`config.mk`:
```
export PLATFORM = asap7
export DESIGN_NAME = traffic_request_sequencer
export DESIGN_NICKNAME = d
export VERILOG_FILES = /design/src/rtl/traffic_pkg.sv /design/src/rtl/traffic_debounce.sv /design/src/rtl/traffic_request_sequencer.sv
export SDC_FILE = /design/constraint.sdc
export NUM_CORES = 1
export LEC_CHECK = 0
export BUFFER_PORTS_ARGS = -buffer_cell BUFx2_ASAP7_75t_R
export CORE_UTILIZATION = 55
export CORNER = WC
export CTS_BUF_LIST = BUFx16f_ASAP7_75t_R
export CTS_CLUSTER_DIAMETER = 30
export DETAILED_ROUTE_END_ITERATION = 10
export PLACE_DENSITY = 0.81
export RECOVER_POWER = 50
export REMOVE_ABC_BUFFERS = 1
export SLEW_MARGIN = 20
export SYNTH_ARGS = -nofsm -noshare
export SYNTH_HDL_FRONTEND = slang
export SYNTH_SLANG_ARGS = --single-unit
```
`constraint.sdc`:
```
# times in ps, capacitances in fF
create_clock -name clk -period 1184 [get_ports clk]
set_input_delay 118.4 -clock clk [delete_from_list [all_inputs] [get_ports clk]]
set_output_delay 118.4 -clock clk [all_outputs]
set_load 1 [all_outputs]
```
`src/rtl/traffic_pkg.sv`:
```
// Shared definitions for the traffic-light request path: request codes,
// sequencer state encoding and the fixed-priority arbitration helpers.
package traffic_pkg;

    localparam logic [1:0] REQ_NONE = 2'b00;
    localparam logic [1:0] REQ_SIDE = 2'b01;
    localparam logic [1:0] REQ_PED  = 2'b10;
    localparam logic [1:0] REQ_EMG  = 2'b11;

    typedef enum logic [2:0] {
        S_OFF,
        S_INIT,
        S_IDLE,
        S_HOLD,
        S_GAP
    } state_t;

    // Pending vector is {emg, ped, side}; emergency wins, then pedestrian.
    function automatic logic [1:0] arbitrate(input logic [2:0] req);
        if (req[2]) return REQ_EMG;
        if (req[1]) return REQ_PED;
        if (req[0]) return REQ_SIDE;
        return REQ_NONE;
    endfunction

    function automatic logic [2:0] code_mask(input logic [1:0] code);
        case (code)
            REQ_SIDE: return 3'b001;
            REQ_PED:  return 3'b010;
            REQ_EMG:  return 3'b100;
            default:  return 3'b000;
        endcase
    endfunction

endpackage

```
`src/rtl/traffic_debounce.sv`:
```
// Two-flop synchronizer plus consecutive-sample debouncer for one raw sensor;
// emits the debounced level and a one-cycle pulse when that level rises.
module traffic_debounce #(
    parameter int DEB_CYCLES = 4,
    parameter int CW         = 8
) (
    input  logic clk,
    input  logic res_n,
    input  logic raw,
    output logic level,
    output logic rise
);

    localparam logic [CW-1:0] DEB_LAST = CW'(DEB_CYCLES - 1);

    logic          sync_1;
    logic          sync_2;
    logic [CW-1:0] cnt;

    // NOTE: every register here is updated with <= so all flops sample the
    // pre-edge values together; a blocking = would collapse the synchronizer.
    always_ff @(posedge clk or negedge res_n) begin
        if (!res_n) begin
            sync_1 <= 1'b0;
            sync_2 <= 1'b0;
            cnt    <= '0;
            level  <= 1'b0;
            rise   <= 1'b0;
        end else begin
            sync_1 <= raw;
            sync_2 <= sync_1;
            rise   <= 1'b0;
            if (sync_2 == level) begin
                cnt <= '0;
            end else if (cnt == DEB_LAST) begin
                level <= sync_2;
                rise  <= sync_2;
                cnt   <= '0;
            end else begin
                cnt <= cnt + CW'(1);
            end
        end
    end

endmodule

```
`src/rtl/traffic_request_sequencer.sv`:
```
// Debounces the three sensors, latches them as pending requests and issues
// them to the light controller one at a time with a fixed dwell and gap.
module traffic_request_sequencer
    import traffic_pkg::*;
#(
    parameter int DEB_CYCLES  = 4,
    parameter int HOLD_CYCLES = 10,
    parameter int GAP_CYCLES  = 2,
    parameter int INIT_CYCLES = 8,
    parameter int CW          = 8
) (
    input  logic       clk,
    input  logic       res_n,
    input  logic       sens_side,
    input  logic       sens_ped,
    input  logic       sens_emg,
    input  logic       sys_on,
    output logic [1:0] in_code,
    output logic       en,
    output logic [2:0] pending
);

    localparam logic [CW-1:0] HOLD_LAST = CW'(HOLD_CYCLES - 1);
    localparam logic [CW-1:0] GAP_LAST  = CW'(GAP_CYCLES - 1);
    localparam logic [CW-1:0] INIT_LAST = CW'(INIT_CYCLES - 1);

    state_t        state;
    logic [CW-1:0] cnt;
    logic [2:0]    lvl;
    logic [2:0]    rise;
    logic [2:0]    clr;
    logic          sys_1;
    logic          sys_on_s;
    logic          emg_extend;

    traffic_debounce #(.DEB_CYCLES(DEB_CYCLES), .CW(CW)) u_deb_side (
        .clk(clk), .res_n(res_n), .raw(sens_side), .level(lvl[0]), .rise(rise[0])
    );
    traffic_debounce #(.DEB_CYCLES(DEB_CYCLES), .CW(CW)) u_deb_ped (
        .clk(clk), .res_n(res_n), .raw(sens_ped), .level(lvl[1]), .rise(rise[1])
    );
    traffic_debounce #(.DEB_CYCLES(DEB_CYCLES), .CW(CW)) u_deb_emg (
        .clk(clk), .res_n(res_n), .raw(sens_emg), .level(lvl[2]), .rise(rise[2])
    );

    // The switch is presumed on out of reset so the init count starts at once;
    // a genuinely low switch still reaches S_OFF after the normal sync latency.
    always_ff @(posedge clk or negedge res_n) begin
        if (!res_n) begin
            sys_1    <= 1'b1;
            sys_on_s <= 1'b1;
        end else begin
            sys_1    <= sys_on;
            sys_on_s <= sys_1;
        end
    end

    // NOTE: defaults first so every path assigns clr and no latch is inferred.
    always_comb begin
        clr        = 3'b000;
        emg_extend = (in_code == REQ_EMG) && lvl[2];
        if (state == S_HOLD && cnt == HOLD_LAST && !emg_extend) begin
            clr = code_mask(in_code);
        end
    end

    always_ff @(posedge clk or negedge res_n) begin
        if (!res_n) begin
            state   <= S_INIT;
            cnt     <= '0;
            in_code <= REQ_NONE;
            en      <= 1'b0;
            pending <= 3'b000;
        end else if (!sys_on_s) begin
            state   <= S_OFF;
            cnt     <= '0;
            in_code <= REQ_NONE;
            en      <= 1'b0;
            pending <= 3'b000;
        end else begin
            // Enable follows the settled state, so it rises one cycle after S_IDLE.
            en      <= (state == S_IDLE) || (state == S_HOLD) || (state == S_GAP);
            pending <= (pending & ~clr) | rise;
            case (state)
                S_OFF: begin
                    state <= S_INIT;
                    cnt   <= '0;
                end
                S_INIT: begin
                    if (cnt == INIT_LAST) begin
                        state <= S_IDLE;
                        cnt   <= '0;
                    end else begin
                        cnt <= cnt + CW'(1);
                    end
                end
                S_IDLE: begin
                    if (|pending) begin
                        state   <= S_HOLD;
                        in_code <= arbitrate(pending);
                        cnt     <= '0;
                    end
                end
                S_HOLD: begin
                    if (pending[2] && in_code != REQ_EMG) begin
                        in_code <= REQ_EMG;
                        cnt     <= '0;
                    end else if (cnt == HOLD_LAST) begin
                        cnt <= '0;
                        if (!emg_extend) begin
                            state   <= S_GAP;
                            in_code <= REQ_NONE;
                        end
                    end else begin
                        cnt <= cnt + CW'(1);
                    end
                end
                S_GAP: begin
                    if (cnt == GAP_LAST) begin
                        cnt <= '0;
                        if (|pending) begin
                            state   <= S_HOLD;
                            in_code <= arbitrate(pending);
                        end else begin
                            state <= S_IDLE;
                        end
                    end else begin
                        cnt <= cnt + CW'(1);
                    end
                end
                default: begin
                    state   <= S_INIT;
                    cnt     <= '0;
                    in_code <= REQ_NONE;
                end
            endcase
        end
    end

endmodule

```
After elaboration in Yosys (flattened, before gate mapping)

Cells that the tools add are included.

Register bits: 55
Bits of input ports: 6
Output and inout bits: 6
Word-level logic and storage cells: 152

Add/subtract/negate cells: 4
Equality and inequality tests: 27
Multiplexer cells: 78
Bitwise logic cells: 6
Reductions and logical operators: 15

Operators by type and width:

| kind                                                   | number |
|---|---|
| 2-to-1 mux 8 bit                                       | 12 |
| 2-to-1 mux 1 bit                                       | 37 |
| adder 8 x 1 -> 8 bit (second input constant)           | 4 |
| 2-to-1 mux 2 bit                                       | 16 |
| case mux 8 bit (4 select lines)                        | 1 |
| 2-to-1 mux 3 bit                                       | 9 |
| == test 8 x 2 -> 1 bit (second input constant)         | 3 |
| inequality test 3 x 2 -> 1 bit (second input constant) | 4 |
| case mux 3 bit (4 select lines)                        | 1 |
| AND reduction 6 bit                                    | 2 |
| inequality test 3 bit (second input constant)          | 3 |
| case mux 3 bit (3 select lines)                        | 1 |
| == test 8 x 1 -> 1 bit (second input constant)         | 1 |
| == test 8 x 3 -> 1 bit (second input constant)         | 1 |
| == test 8 x 4 -> 1 bit (second input constant)         | 1 |
| case mux 2 bit (4 select lines)                        | 1 |
| == test 3 x 2 -> 1 bit (second input constant)         | 2 |
| AND reduction 2 bit                                    | 3 |
| == test 2 bit (second input constant)                  | 2 |
| logical AND 1 bit                                      | 4 |
| inequality test 2 bit (second input constant)          | 2 |
| inequality test 4 x 2 -> 1 bit (second input constant) | 1 |
| inequality test 4 x 3 -> 1 bit (second input constant) | 1 |
| bitwise AND 3 bit                                      | 1 |
| 12 further kinds                                       | 17 |

Logic depth before layout (Yosys ltp)

Gate-level depths: netlist of the first run.

Depth after elaboration: 23
Depth in mapped cells: 8
Depth with buffers taken out: 6

Hierarchy

A second synthesis of the first run with hierarchy kept.

Cells, all modules: 281
Area total of the unflattened synthesis: 43.142 um^2

Modules (own cells, without submodules):

| module                    | instances | cells each | area an instance (um^2) | seq. area each (um^2) |
|---|---|---|---|---|
| traffic_debounce          | 3         | 47         | 8.077                   | 4.549 |
| traffic_request_sequencer | 1         | 140        | 18.910                  | 7.203 |

Worst setup path after synthesis of the first run

OpenSTA, ideal clock, no wires.

Path type: register -> register
Start: reg pending[2]
End: reg cnt[7]
Setup time: 34.1 ps
Data arrival time: 405.6 ps
Data required time: 1,149.9 ps
Path slack: 744.3 ps
Stages on the path, launching flop included: 7
Buffers on the path: 0
Period minus slack after synthesis: 439.7 ps
Cells stage by stage: DFFASRHQNx1 -> AND3x1 -> AND5x1 -> OR4x1 -> OR3x1 -> XOR2x2 -> OA21x2

Longest elaborated chain between the ends: 4
Elaborated cells between the ends (all ways): 6
Those cells by class: 1 x eq/ne; 3 x mux; 2 x reduce/logical

RTL lines:

| what                            | RTL line                         | text |
|---|---|---|
| from (decl)                     | traffic_request_sequencer.sv:20  | `output logic [2:0] pending` |
| from (signal assigned)          | traffic_request_sequencer.sv:83  | `pending <= (pending & ~clr) \| rise;` |
| logical AND 1 bit               | traffic_request_sequencer.sv:105 | `if (pending[2] && in_code != REQ_EMG) begin` |
| 2-to-1 mux 8 bit                | traffic_request_sequencer.sv:105 |  |
| case mux 8 bit (4 select lines) | traffic_request_sequencer.sv:84  | `case (state)` |
| 2-to-1 mux 8 bit                | traffic_request_sequencer.sv:74  | `end else if (!sys_on_s) begin` |
| to (signal assigned)            | traffic_request_sequencer.sv:94  | `cnt <= cnt + CW'(1);` |
| to (signal assigned)            | traffic_request_sequencer.sv:115 | `cnt <= cnt + CW'(1);` |
| to (signal assigned)            | traffic_request_sequencer.sv:128 | `cnt <= cnt + CW'(1);` |
| to (decl)                       | traffic_request_sequencer.sv:28  | `logic [CW-1:0] cnt;` |

Several ways; a longest one is shown, not always the timed one.
A chain may end at the register's enable or synchronous reset.

Final worst setup path of the first run

Start: reg sys_on_s
End: reg cnt[7]

Longest elaborated chain between the ends: 1
Elaborated cells between the ends (all ways): 2
Those cells by class: 1 x eq/ne; 1 x mux

RTL lines:

| what                                                                                       | RTL line                        | text |
|---|---|---|
| from (decl)                                                                                | traffic_request_sequencer.sv:33 | `logic sys_on_s;` |
| from (signal assigned)                                                                     | traffic_request_sequencer.sv:54 | `sys_on_s <= sys_1;` |
| inequality test 3 x 2 -> 1 bit (no source line) / 2-to-1 mux 8 bit (equally long branches) | -                               |  |

Several ways; a longest one is shown, not always the timed one.

==> run_results.csv, run 1 <==
group,metric,value,unit
layout,final_cells,394,
placed_design,io_buffers,11,
drt,wl_per_cell,1.53,um
power,comb_power_share,33.7,%
drt,wl_m4,45,um
synthesis,syn_avg_cell_area,0.154,um^2
placed_design,place_worst_setup_slack,634,ps
power,total_leakage_power,467,nW
layout,layout.filler_cells,361,
setup_path,end_kind,"flip-flop",
placed_design,dp_hpwl,442,um
sta,clock.fmax,1.78,GHz
grt,grt_pass1_vias,2215,
drt,via_per_inst,6.44,
die,io_pins,12,
placed_design,place_inst,384,
clocking,cts_resized,0,
setup_path,critPathMaxFanout,13,
worst_hold_path,hold_class,"primary input to flip-flop",
sta,fin_crit_sh,47.4,%
synthesis,synth_area,40.4,um^2
power,vdd_drop_max,1.13,mV
setup_path,r2r_cells,6,
sta,tightest_slew,185,ps
die,die_area,112,um^2
power,switching_share,35.2,%
die,die_h,10.6,um
sta,fin_setup_tns,0,ps
clocking,numCtsBuffers,5,
layout,nNetsFinal,337,
setup_path,cp-start-kind,"flip-flop",
synthesis,yosysTopAreaCell,"DFFASRHQNx1",
layout,multi_input_area,17.5,um^2
placed_design,dpl_cell_area,44.8,um^2
clocking,post-cts-setup-buffers,0,
layout,diodes,0,
layout,area_growth,16.3,%
outcome,status,"completed",
grt,grt_use_total,7.12,%
grt,grt_overflow,0,
power,switching_power,0.0492,mW
sta,slew_headroom,42.3,%
flow_run,cap_violations,0,
setup_path,cpMaxStageDelayCell,"DFFASRHQNx1",
power,finalPower,0.140,mW
clocking,clk_path_buf_depth,2,
clocking,cts_root_buffer,"BUFx16f",
synthesis,ys_seq_area_share,51.6,%
synthesis,yosys_most_used_dff,"DFFASRHQNx1",
worst_hold_path,min_path_cells,1,
die,coreArea,71.4,um^2
synthesis,synthTopCellsByArea,"DFFASRHQNx1, AND3x1, XOR2x2",
layout,drive_above_1_share,23.8,%
drt,wl_m3,296,um
setup_path,worstSetupPathType,"flip-flop to flip-flop",
layout,fin_area,47.0,um^2
clocking,clk_latency,58,ps
sta,finalMaxSlewViolations,0,
clocking,clk_pin_slew,20,ps
drt,ant_nets,0,
grt,grt_pass1_wl,1.03,mm
setup_path,worstPathArrival,586,ps
setup_path,cp.required,1210,ps
die,placementRows,31,
power,p_int,0.0900,mW
synthesis,synthDominantCellAreaShare,51.6,%
synthesis,ys_ff_latch,55,
drt,drt-initial-drc-count,40,
sta,setup_viol,0,
synthesis,ys_async_sr_fraction,100,%
clocking,cts.sinks,55,
drt,routedLengthm2,250,um
power,clkPwrFrac,29.8,%
drt,vias,2538,
sta,rsz0062_at_grt,"false",
power,seqPwrFrac,36.5,%
grt,grt_max_degree,36,
drt,routed_wl,602,um
clocking,ctsHtreeMaxLevel,2,
power,p_per_area,2970,mW/mm^2
synthesis,yosysWarningCount,1,
clocking,cts_tree,"built",
drt,dr.pass1.iters,4,
synthesis,synth_cell_type_count,29,
sta,fin_skew,4.72,ps
synthesis,netlist_instances,263,
layout,regArea,20.8,um^2
clocking,cts_hold_buf,0,
placed_design,place_congestion,0.537,
die,die_w,10.6,um
drt,drc,0,
sta,fin_ws,623,ps
sta,finalCriticalPeriod,561,ps
setup_path,critPathMaxStageDelay,162,ps
sta,hold_viol,0,
setup_path,cp_cell_sequence,"INVx1 -> AND5x1 -> OR4x1 -> OR3x1 -> XOR2x2 -> OA21x2",
die,start_util,56.6,%
-- per-stage QoR --
step	util (%)	hold WS (ps)
final	65.9	60.3
after global routing	65.9	59.1
after CTS	65.7	61.1
after detailed placement	62.7	69.0
after global placement	62.7	67.8
after floorplan	-	67.2
-- flip-flops by register name, indices dropped and copies added (netlist names), 2 cells and up --
name and count:
in_code 2, u_deb_side.cnt 8, u_deb_ped.cnt 8, state 3
pending 3, cnt 8, u_deb_emg.cnt 8
-- cell usage in the layout (no fill, tap or decap), types with 3 or more instances in the layout --
cell type	Yosys	layout
AND3x1	25	25
NAND2x1	19	19
BUFx16f	0	5
AND2x2	14	14
OAI21x1	5	5
OR2x2	7	7
INVx1	28	28
AOI211x1	4	4
NOR2x1	11	11
DFFASRHQNx1	55	55
BUFx2	3	14
XOR2x2	13	13
AO21x1	12	12
OR3x1	16	16
OA21x2	13	13
AND5x1	3	3
AND4x1	9	9
OA211x2	5	5
TIEHIx1	1	55
OR4x1	5	5
-- per-layer routing --
layer,vias to the layer above,share of wire [%],GRT usage (%)
M6,0,0,0
M7,-,0,0
M4,10,7.5,1.97
M2,1454,42,17.6
M5,0,1.7,1.63
M3,101,49,13.7
M1,973,-,-
-- worst max-delay path: cells and delay by family, from the launching register on --
kind            cells  cell delay (ps)
buf+inv             1               56
compound gates      1               31
flops               1              162
xor+xnor            1               53
simple gates        3              227
-- layout make-up --
| class | instances | area share, % |
|---|---|---|
| flip-flops and latches | 55 | 44.3 |
| multi-input cells | 171 | 37.2 |
| tie cells | 55 | 5.11 |
| well taps | 62 | 3.84 |
| clock buffers | 5 | 3.41 |
| inverters | 29 | 2.73 |
| repair buffers | 14 | 2.17 |
| clock inverters | 3 | 1.18 |
-- Yosys cell counts (5+ instances only) --
library cell and instances:
DFFASRHQNx1 55, INVx1 28, AND3x1 25, NAND2x1 19, OR3x1 16, AND2x2 14, OA21x2 13, XOR2x2 13
AO21x1 12, NOR2x1 11, AND4x1 9, OR2x2 7, OA211x2 5, OAI21x1 5, OR4x1 5
-- kinds of logic after synthesis --
family | synth area share, %
AO/OA/AOI/OAI | 12.8
other | 0.108
AND/OR/NAND/NOR | 24.6
buffers and inverters | 5.01
XOR/XNOR | 5.95
flip-flops | 51.6
-- final timing paths --
check | slack [ps] | to | startpoint
hold reg to reg | 68 | u_deb_side.sync_2 | u_deb_side.sync_1
min in group asynchronous | 81 | u_deb_side.cnt[5] | res_n
setup reg to reg | 623 | cnt[7] | sys_on_s
max in group asynchronous | 831 | u_deb_ped.level | res_n
hold / removal | 60 | u_deb_ped.sync_1 | sens_ped
setup / recovery | 623 | cnt[7] | sys_on_s
-- power groups by stage --
stage,logic (mW),registers [mW],clock network (mW)
floorplan,0.0411,0.0498,0
global placement,0.0463,0.0511,0
detailed placement,0.0467,0.0514,0
CTS,0.0469,0.0509,0.0420
global route,0.0495,0.0518,0.0434
finish,0.0472,0.0510,0.0416
Note: power is estimated with default switching activity, not from simulation.
==> run 2, diff against run 1 <==
==> constraint.sdc (replaced) <==
# times in ps, capacitances in fF
create_clock -name clk -period 568 [get_ports clk]
set_input_delay 56.8 -clock clk [delete_from_list [all_inputs] [get_ports clk]]
set_output_delay 56.8 -clock clk [all_outputs]
set_load 1 [all_outputs]
==> run_results.csv, run 2 (synthesis gave the netlist of run 1 again) <==
group,metric,value,unit
grt,grt_pass1_vias,2377,
layout,diodes,0,
setup_path,cp-start-kind,"flip-flop",
die,placementRows,31,
drt,wl_per_cell,1.55,um
placed_design,dp_hpwl,454,um
drt,drt-initial-drc-count,72,
sta,setup_viol,0,
setup_path,critPathMaxFanout,7,
die,io_pins,12,
grt,grt_pass1_wl,1.08,mm
layout,nNetsFinal,340,
placed_design,place_inst,386,
sta,finalMaxSlewViolations,0,
drt,routed_wl,617,um
drt,drc,0,
clocking,clk_pin_slew,19,ps
setup_path,worstSetupPathType,"flip-flop to flip-flop",
setup_path,worstPathArrival,494,ps
die,coreArea,71.4,um^2
setup_path,end_kind,"flip-flop",
clocking,clk_latency,57,ps
power,finalPower,0.288,mW
sta,clock.fmax,2.13,GHz
clocking,clk_path_buf_depth,2,
layout,fin_area,46.9,um^2
grt,grt_max_degree,35,
power,vdd_drop_max,1.84,mV
flow_run,cap_violations,0,
sta,rsz0062_at_grt,"false",
die,die_h,10.6,um
clocking,cts_root_buffer,"BUFx16f",
worst_hold_path,hold_class,"primary input to flip-flop",
placed_design,io_buffers,11,
sta,slew_headroom,29.2,%
sta,fin_skew,3.91,ps
layout,final_cell_mix,"DFFASRHQNx1, TIEHIx1, INVx1",
grt,grt_use_total,7.34,%
clocking,cts_resized,0,
die,die_w,10.6,um
clocking,numCtsBuffers,5,
drt,via_per_inst,6.55,
layout,drive_above_1_share,24.5,%
clocking,cts_tree,"built",
grt,grt_overflow,0,
layout,area_growth,16.1,%
power,p_per_area,6120,mW/mm^2
sta,fin_crit_sh,82.5,%
drt,ant_nets,0,
clocking,ctsHtreeMaxLevel,2,
clocking,cts.sinks,55,
drt,vias,2600,
setup_path,cp.required,593,ps
outcome,status,"completed",
layout,layout.filler_cells,361,
placed_design,dpl_cell_area,44.9,um^2
sta,finalCriticalPeriod,468,ps
drt,dr.pass1.iters,4,
placed_design,place_congestion,0.573,
power,total_leakage_power,469,nW
sta,fin_setup_tns,0,ps
die,start_util,56.6,%
die,die_area,112,um^2
layout,final_cells,397,
sta,tightest_slew,227,ps
sta,hold_viol,0,
run 2: cell count changes in the layout (fill, tap and decap cells not counted):
cell and delta:
INVx3 +1, INVx4 -1, INVx6 -1, INVx2 +1, BUFx2 +3, INVx5 +1
CKINVDCx6p67 -1
run 2: layout make-up:
cell class | count | area (um^2) | share of cell area (%)
inverters | 29 | 1.28 | 2.73
flip-flops and latches | 55 | 20.8 | 44.4
multi-input cells | 171 | 17.5 | 37.3
tie cells | 55 | 2.41 | 5.12
repair buffers | 17 | 1.24 | 2.64
clock inverters | 3 | 0.233 | 0.497
well taps | 62 | 1.81 | 3.85
clock buffers | 5 | 1.60 | 3.42
run 2: final timing paths:
path | startpoint | end | slack, ps | cells after the start
setup / recovery | pending[2] | cnt[7] | 100 | 6
hold / removal | sens_emg | u_deb_emg.sync_1 | 2 | 1
setup reg to reg | pending[2] | cnt[7] | 100 | 6
hold reg to reg | u_deb_emg.sync_1 | u_deb_emg.sync_2 | 66 | 1
max in group asynchronous | res_n | pending[1] | 350 | 2
min in group asynchronous | res_n | u_deb_side.cnt[5] | 46 | 1
run 2: power breakdown:
part	switching (mW)	total (mW)	internal, mW
combinational	0.0466	0.0997	0.0528
clock	0.0328	0.0823	0.0494
sequential	0.0209	0.106	0.0845
total	0.100	0.288	0.187
run 2: metal layers:
layer	global-route usage [%]	vias to the layer above	wire, um
M2	17.1	1458	234
M4	2.19	17	62
M5	1.75	0	11
M7	0	-	0
M1	-	979	-
M3	14.9	146	309
M6	0	0	0
run 2: repair_timing:
action,in CTS,in global routing
setup buffers,0,0
hold buffers,0,3
hold endpoints to repair,0,3
run 2: worst max-delay path, cell delays in order (launching register included):
cell         delay [ps]
DFFASRHQNx1         123
AND3x1               51
AND5x1               46
OR4x1                77
OR3x1                56
XOR2x2               52
OA21x2               30
run 2: stage by stage:
step / hold slack, ps / util [%] / worst slack, ps
5_1_grt: 0.477 / 65.7 / 93.8
3_5_place_dp: 63.7 / 62.9 / 110
4_1_cts: 0.551 / 65.5 / 105
2_1_floorplan: 14.0 / - / 54.1
3_3_place_gp: 63.6 / 62.9 / 117
6_report: 1.91 / 65.7 / 99.6
==> run 3, diff against run 2 <==
==> constraint.sdc (replaced) <==
# times in ps, capacitances in fF
create_clock -name clk -period 445 [get_ports clk]
set_input_delay 44.5 -clock clk [delete_from_list [all_inputs] [get_ports clk]]
set_output_delay 44.5 -clock clk [all_outputs]
set_load 1 [all_outputs]
==> run_results.csv, run 3 (synthesis gave the netlist of run 1 again) <==
group,metric,value,unit
outcome,status,"completed",
drt,wl_m4,56,um
clocking,cts_root_buffer,"BUFx16f",
drt,dr.pass1.iters,4,
sta,fin_setup_tns,0,ps
placed_design,dpl_cell_area,46.5,um^2
drt,ant_nets,0,
layout,final_cell_mix,"DFFASRHQNx1, TIEHIx1, BUFx2",
sta,fin_crit_sh,92.9,%
layout,nNetsFinal,362,
layout,drive_above_1_share,29.1,%
drt,wl_per_cell,1.48,um
setup_path,cpMaxStageDelayCell,"DFFASRHQNx1",
grt,grt_pass1_wl,1.08,mm
drt,drc,0,
placed_design,io_buffers,11,
sta,hold_viol,0,
drt,vias,2617,
layout,area_growth,20.8,%
clocking,cts_tree,"built",
clocking,cts_resized,0,
clocking,clk_path_buf_depth,2,
die,placementRows,31,
setup_path,worstSetupPathType,"flip-flop to flip-flop",
setup_path,critPathMaxFanout,6,
clocking,ctsHtreeMaxLevel,2,
flow_run,cap_violations,0,
sta,setup_viol,0,
clocking,cts.sinks,55,
clocking,clk_pin_slew,19,ps
placed_design,dp_hpwl,461,um
drt,via_per_inst,6.25,
die,die_w,10.6,um
sta,finalCriticalPeriod,413,ps
power,finalPower,0.382,mW
setup_path,end_kind,"flip-flop",
clocking,numCtsBuffers,5,
drt,drt-initial-drc-count,97,
worst_hold_path,hold_class,"primary input to flip-flop",
die,coreArea,71.4,um^2
clocking,clk_latency,57,ps
sta,tightest_slew,247,ps
power,vdd_drop_max,2.70,mV
drt,routedLengthm2,244,um
power,p_per_area,7810,mW/mm^2
setup_path,cp-start-kind,"flip-flop",
placed_design,place_congestion,0.590,
sta,clock.fmax,2.42,GHz
setup_path,critical_path_buf_inv_count,1,
setup_path,cp_cell_sequence,"INVx2 -> OR3x1 -> OR3x1 -> AOI211x1 -> OR2x2 -> OA211x2",
die,die_area,112,um^2
layout,fin_area,48.9,um^2
grt,grt_max_degree,37,
die,start_util,56.6,%
grt,grt_use_total,7.33,%
die,io_pins,12,
drt,wl_m3,309,um
sta,slew_headroom,22.9,%
power,total_leakage_power,501,nW
drt,routed_wl,621,um
sta,finalMaxSlewViolations,0,
sta,rsz0062_at_grt,"false",
sta,fin_skew,3.91,ps
setup_path,critPathMaxStageDelay,115,ps
die,die_h,10.6,um
setup_path,worstPathArrival,442,ps
layout,diodes,0,
setup_path,crit_top_cell,"OR3x1",
setup_path,crit_family,"simple AND/OR/NAND/NOR gates",
setup_path,reg2reg_slack,32,ps
grt,grt_pass1_vias,2446,
setup_path,cp.required,473,ps
grt,grt_overflow,0,
==> run 3: cell types whose count changed in the layout (fill, tap and decap cells not counted) <==
| cell | change |
|---|---|
| BUFx2 | +21 |
| BUFx3 | +1 |
| CKINVDCx5p33 | +1 |
| INVx2 | -1 |
| INVx3 | -1 |
| INVx6 | +1 |
==> run 3: through the flow <==
stage | setup slack [ps] | hold slack [ps] | utilization (%) | std cells
2_1_floorplan | -68.9 | 1.66 | - | 310
3_3_place_gp | 33.8 | 51.2 | 65.1 | 407
3_5_place_dp | 32.6 | 51.4 | 65.1 | 407
4_1_cts | 33.0 | 13.7 | 68.5 | 419
5_1_grt | 18.7 | 12.7 | 68.4 | 419
6_report | 31.6 | 14.2 | 68.4 | 419
==> run 3: final timing paths <==
| kind | from | to | cells after the start |
|---|---|---|---|
| min in group asynchronous | res_n | u_deb_side.cnt[7] | 1 |
| max in group asynchronous | res_n | u_deb_emg.rise | 2 |
| worst max-delay path | state[2] | cnt[2] | 6 |
| worst min-delay path | sens_side | u_deb_side.sync_1 | 2 |
| worst max register to register | state[2] | cnt[2] | 6 |
| worst min register to register | u_deb_ped.sync_1 | u_deb_ped.sync_2 | 1 |
==> run 3: power by group <==
group	switching [mW]	leakage (nW)	internal, mW	total, mW
Clock	0.0455	41.1	0.0647	0.110
Sequential	0.0174	111	0.108	0.125
Combinational	0.0699	349	0.0760	0.146
Total	0.133	501	0.249	0.382
==> run 3: worst register-to-register path, delay by kind of cell (launching register included) <==
kind                   cells  stage delay, ps
AO/OA/AOI/OAI              2              73
AND/OR/NAND/NOR            3             160
flip-flops                 1             115
buffers and inverters      1              36
==> run 3: layer usage <==
layer	part of all wire, %	vias up	GRT usage, %
M6	0	0	0
M7	0	-	0
M5	1.6	0	1.79
M2	39	1442	17.5
M1	-	1023	-
M3	50	141	14.7
M4	9.0	11	1.83
==> run 3: area by class of cell <==
cell class / count / area (um^2)
clock inverters: 3 / 0.539
multi-input cells: 171 / 17.5
well taps: 62 / 1.81
tie cells: 55 / 2.41
inverters: 29 / 1.28
fillers: 368 / 22.5
repair buffers: 39 / 2.86
clock buffers: 5 / 1.60
flip-flops and latches: 55 / 20.8
==> run 3: timing repair <==
action / 4_1_cts / 5_1_grt
setup buffers: 0 / 0
hold buffers: 4 / 0
hold endpoints to repair: 4 / 0
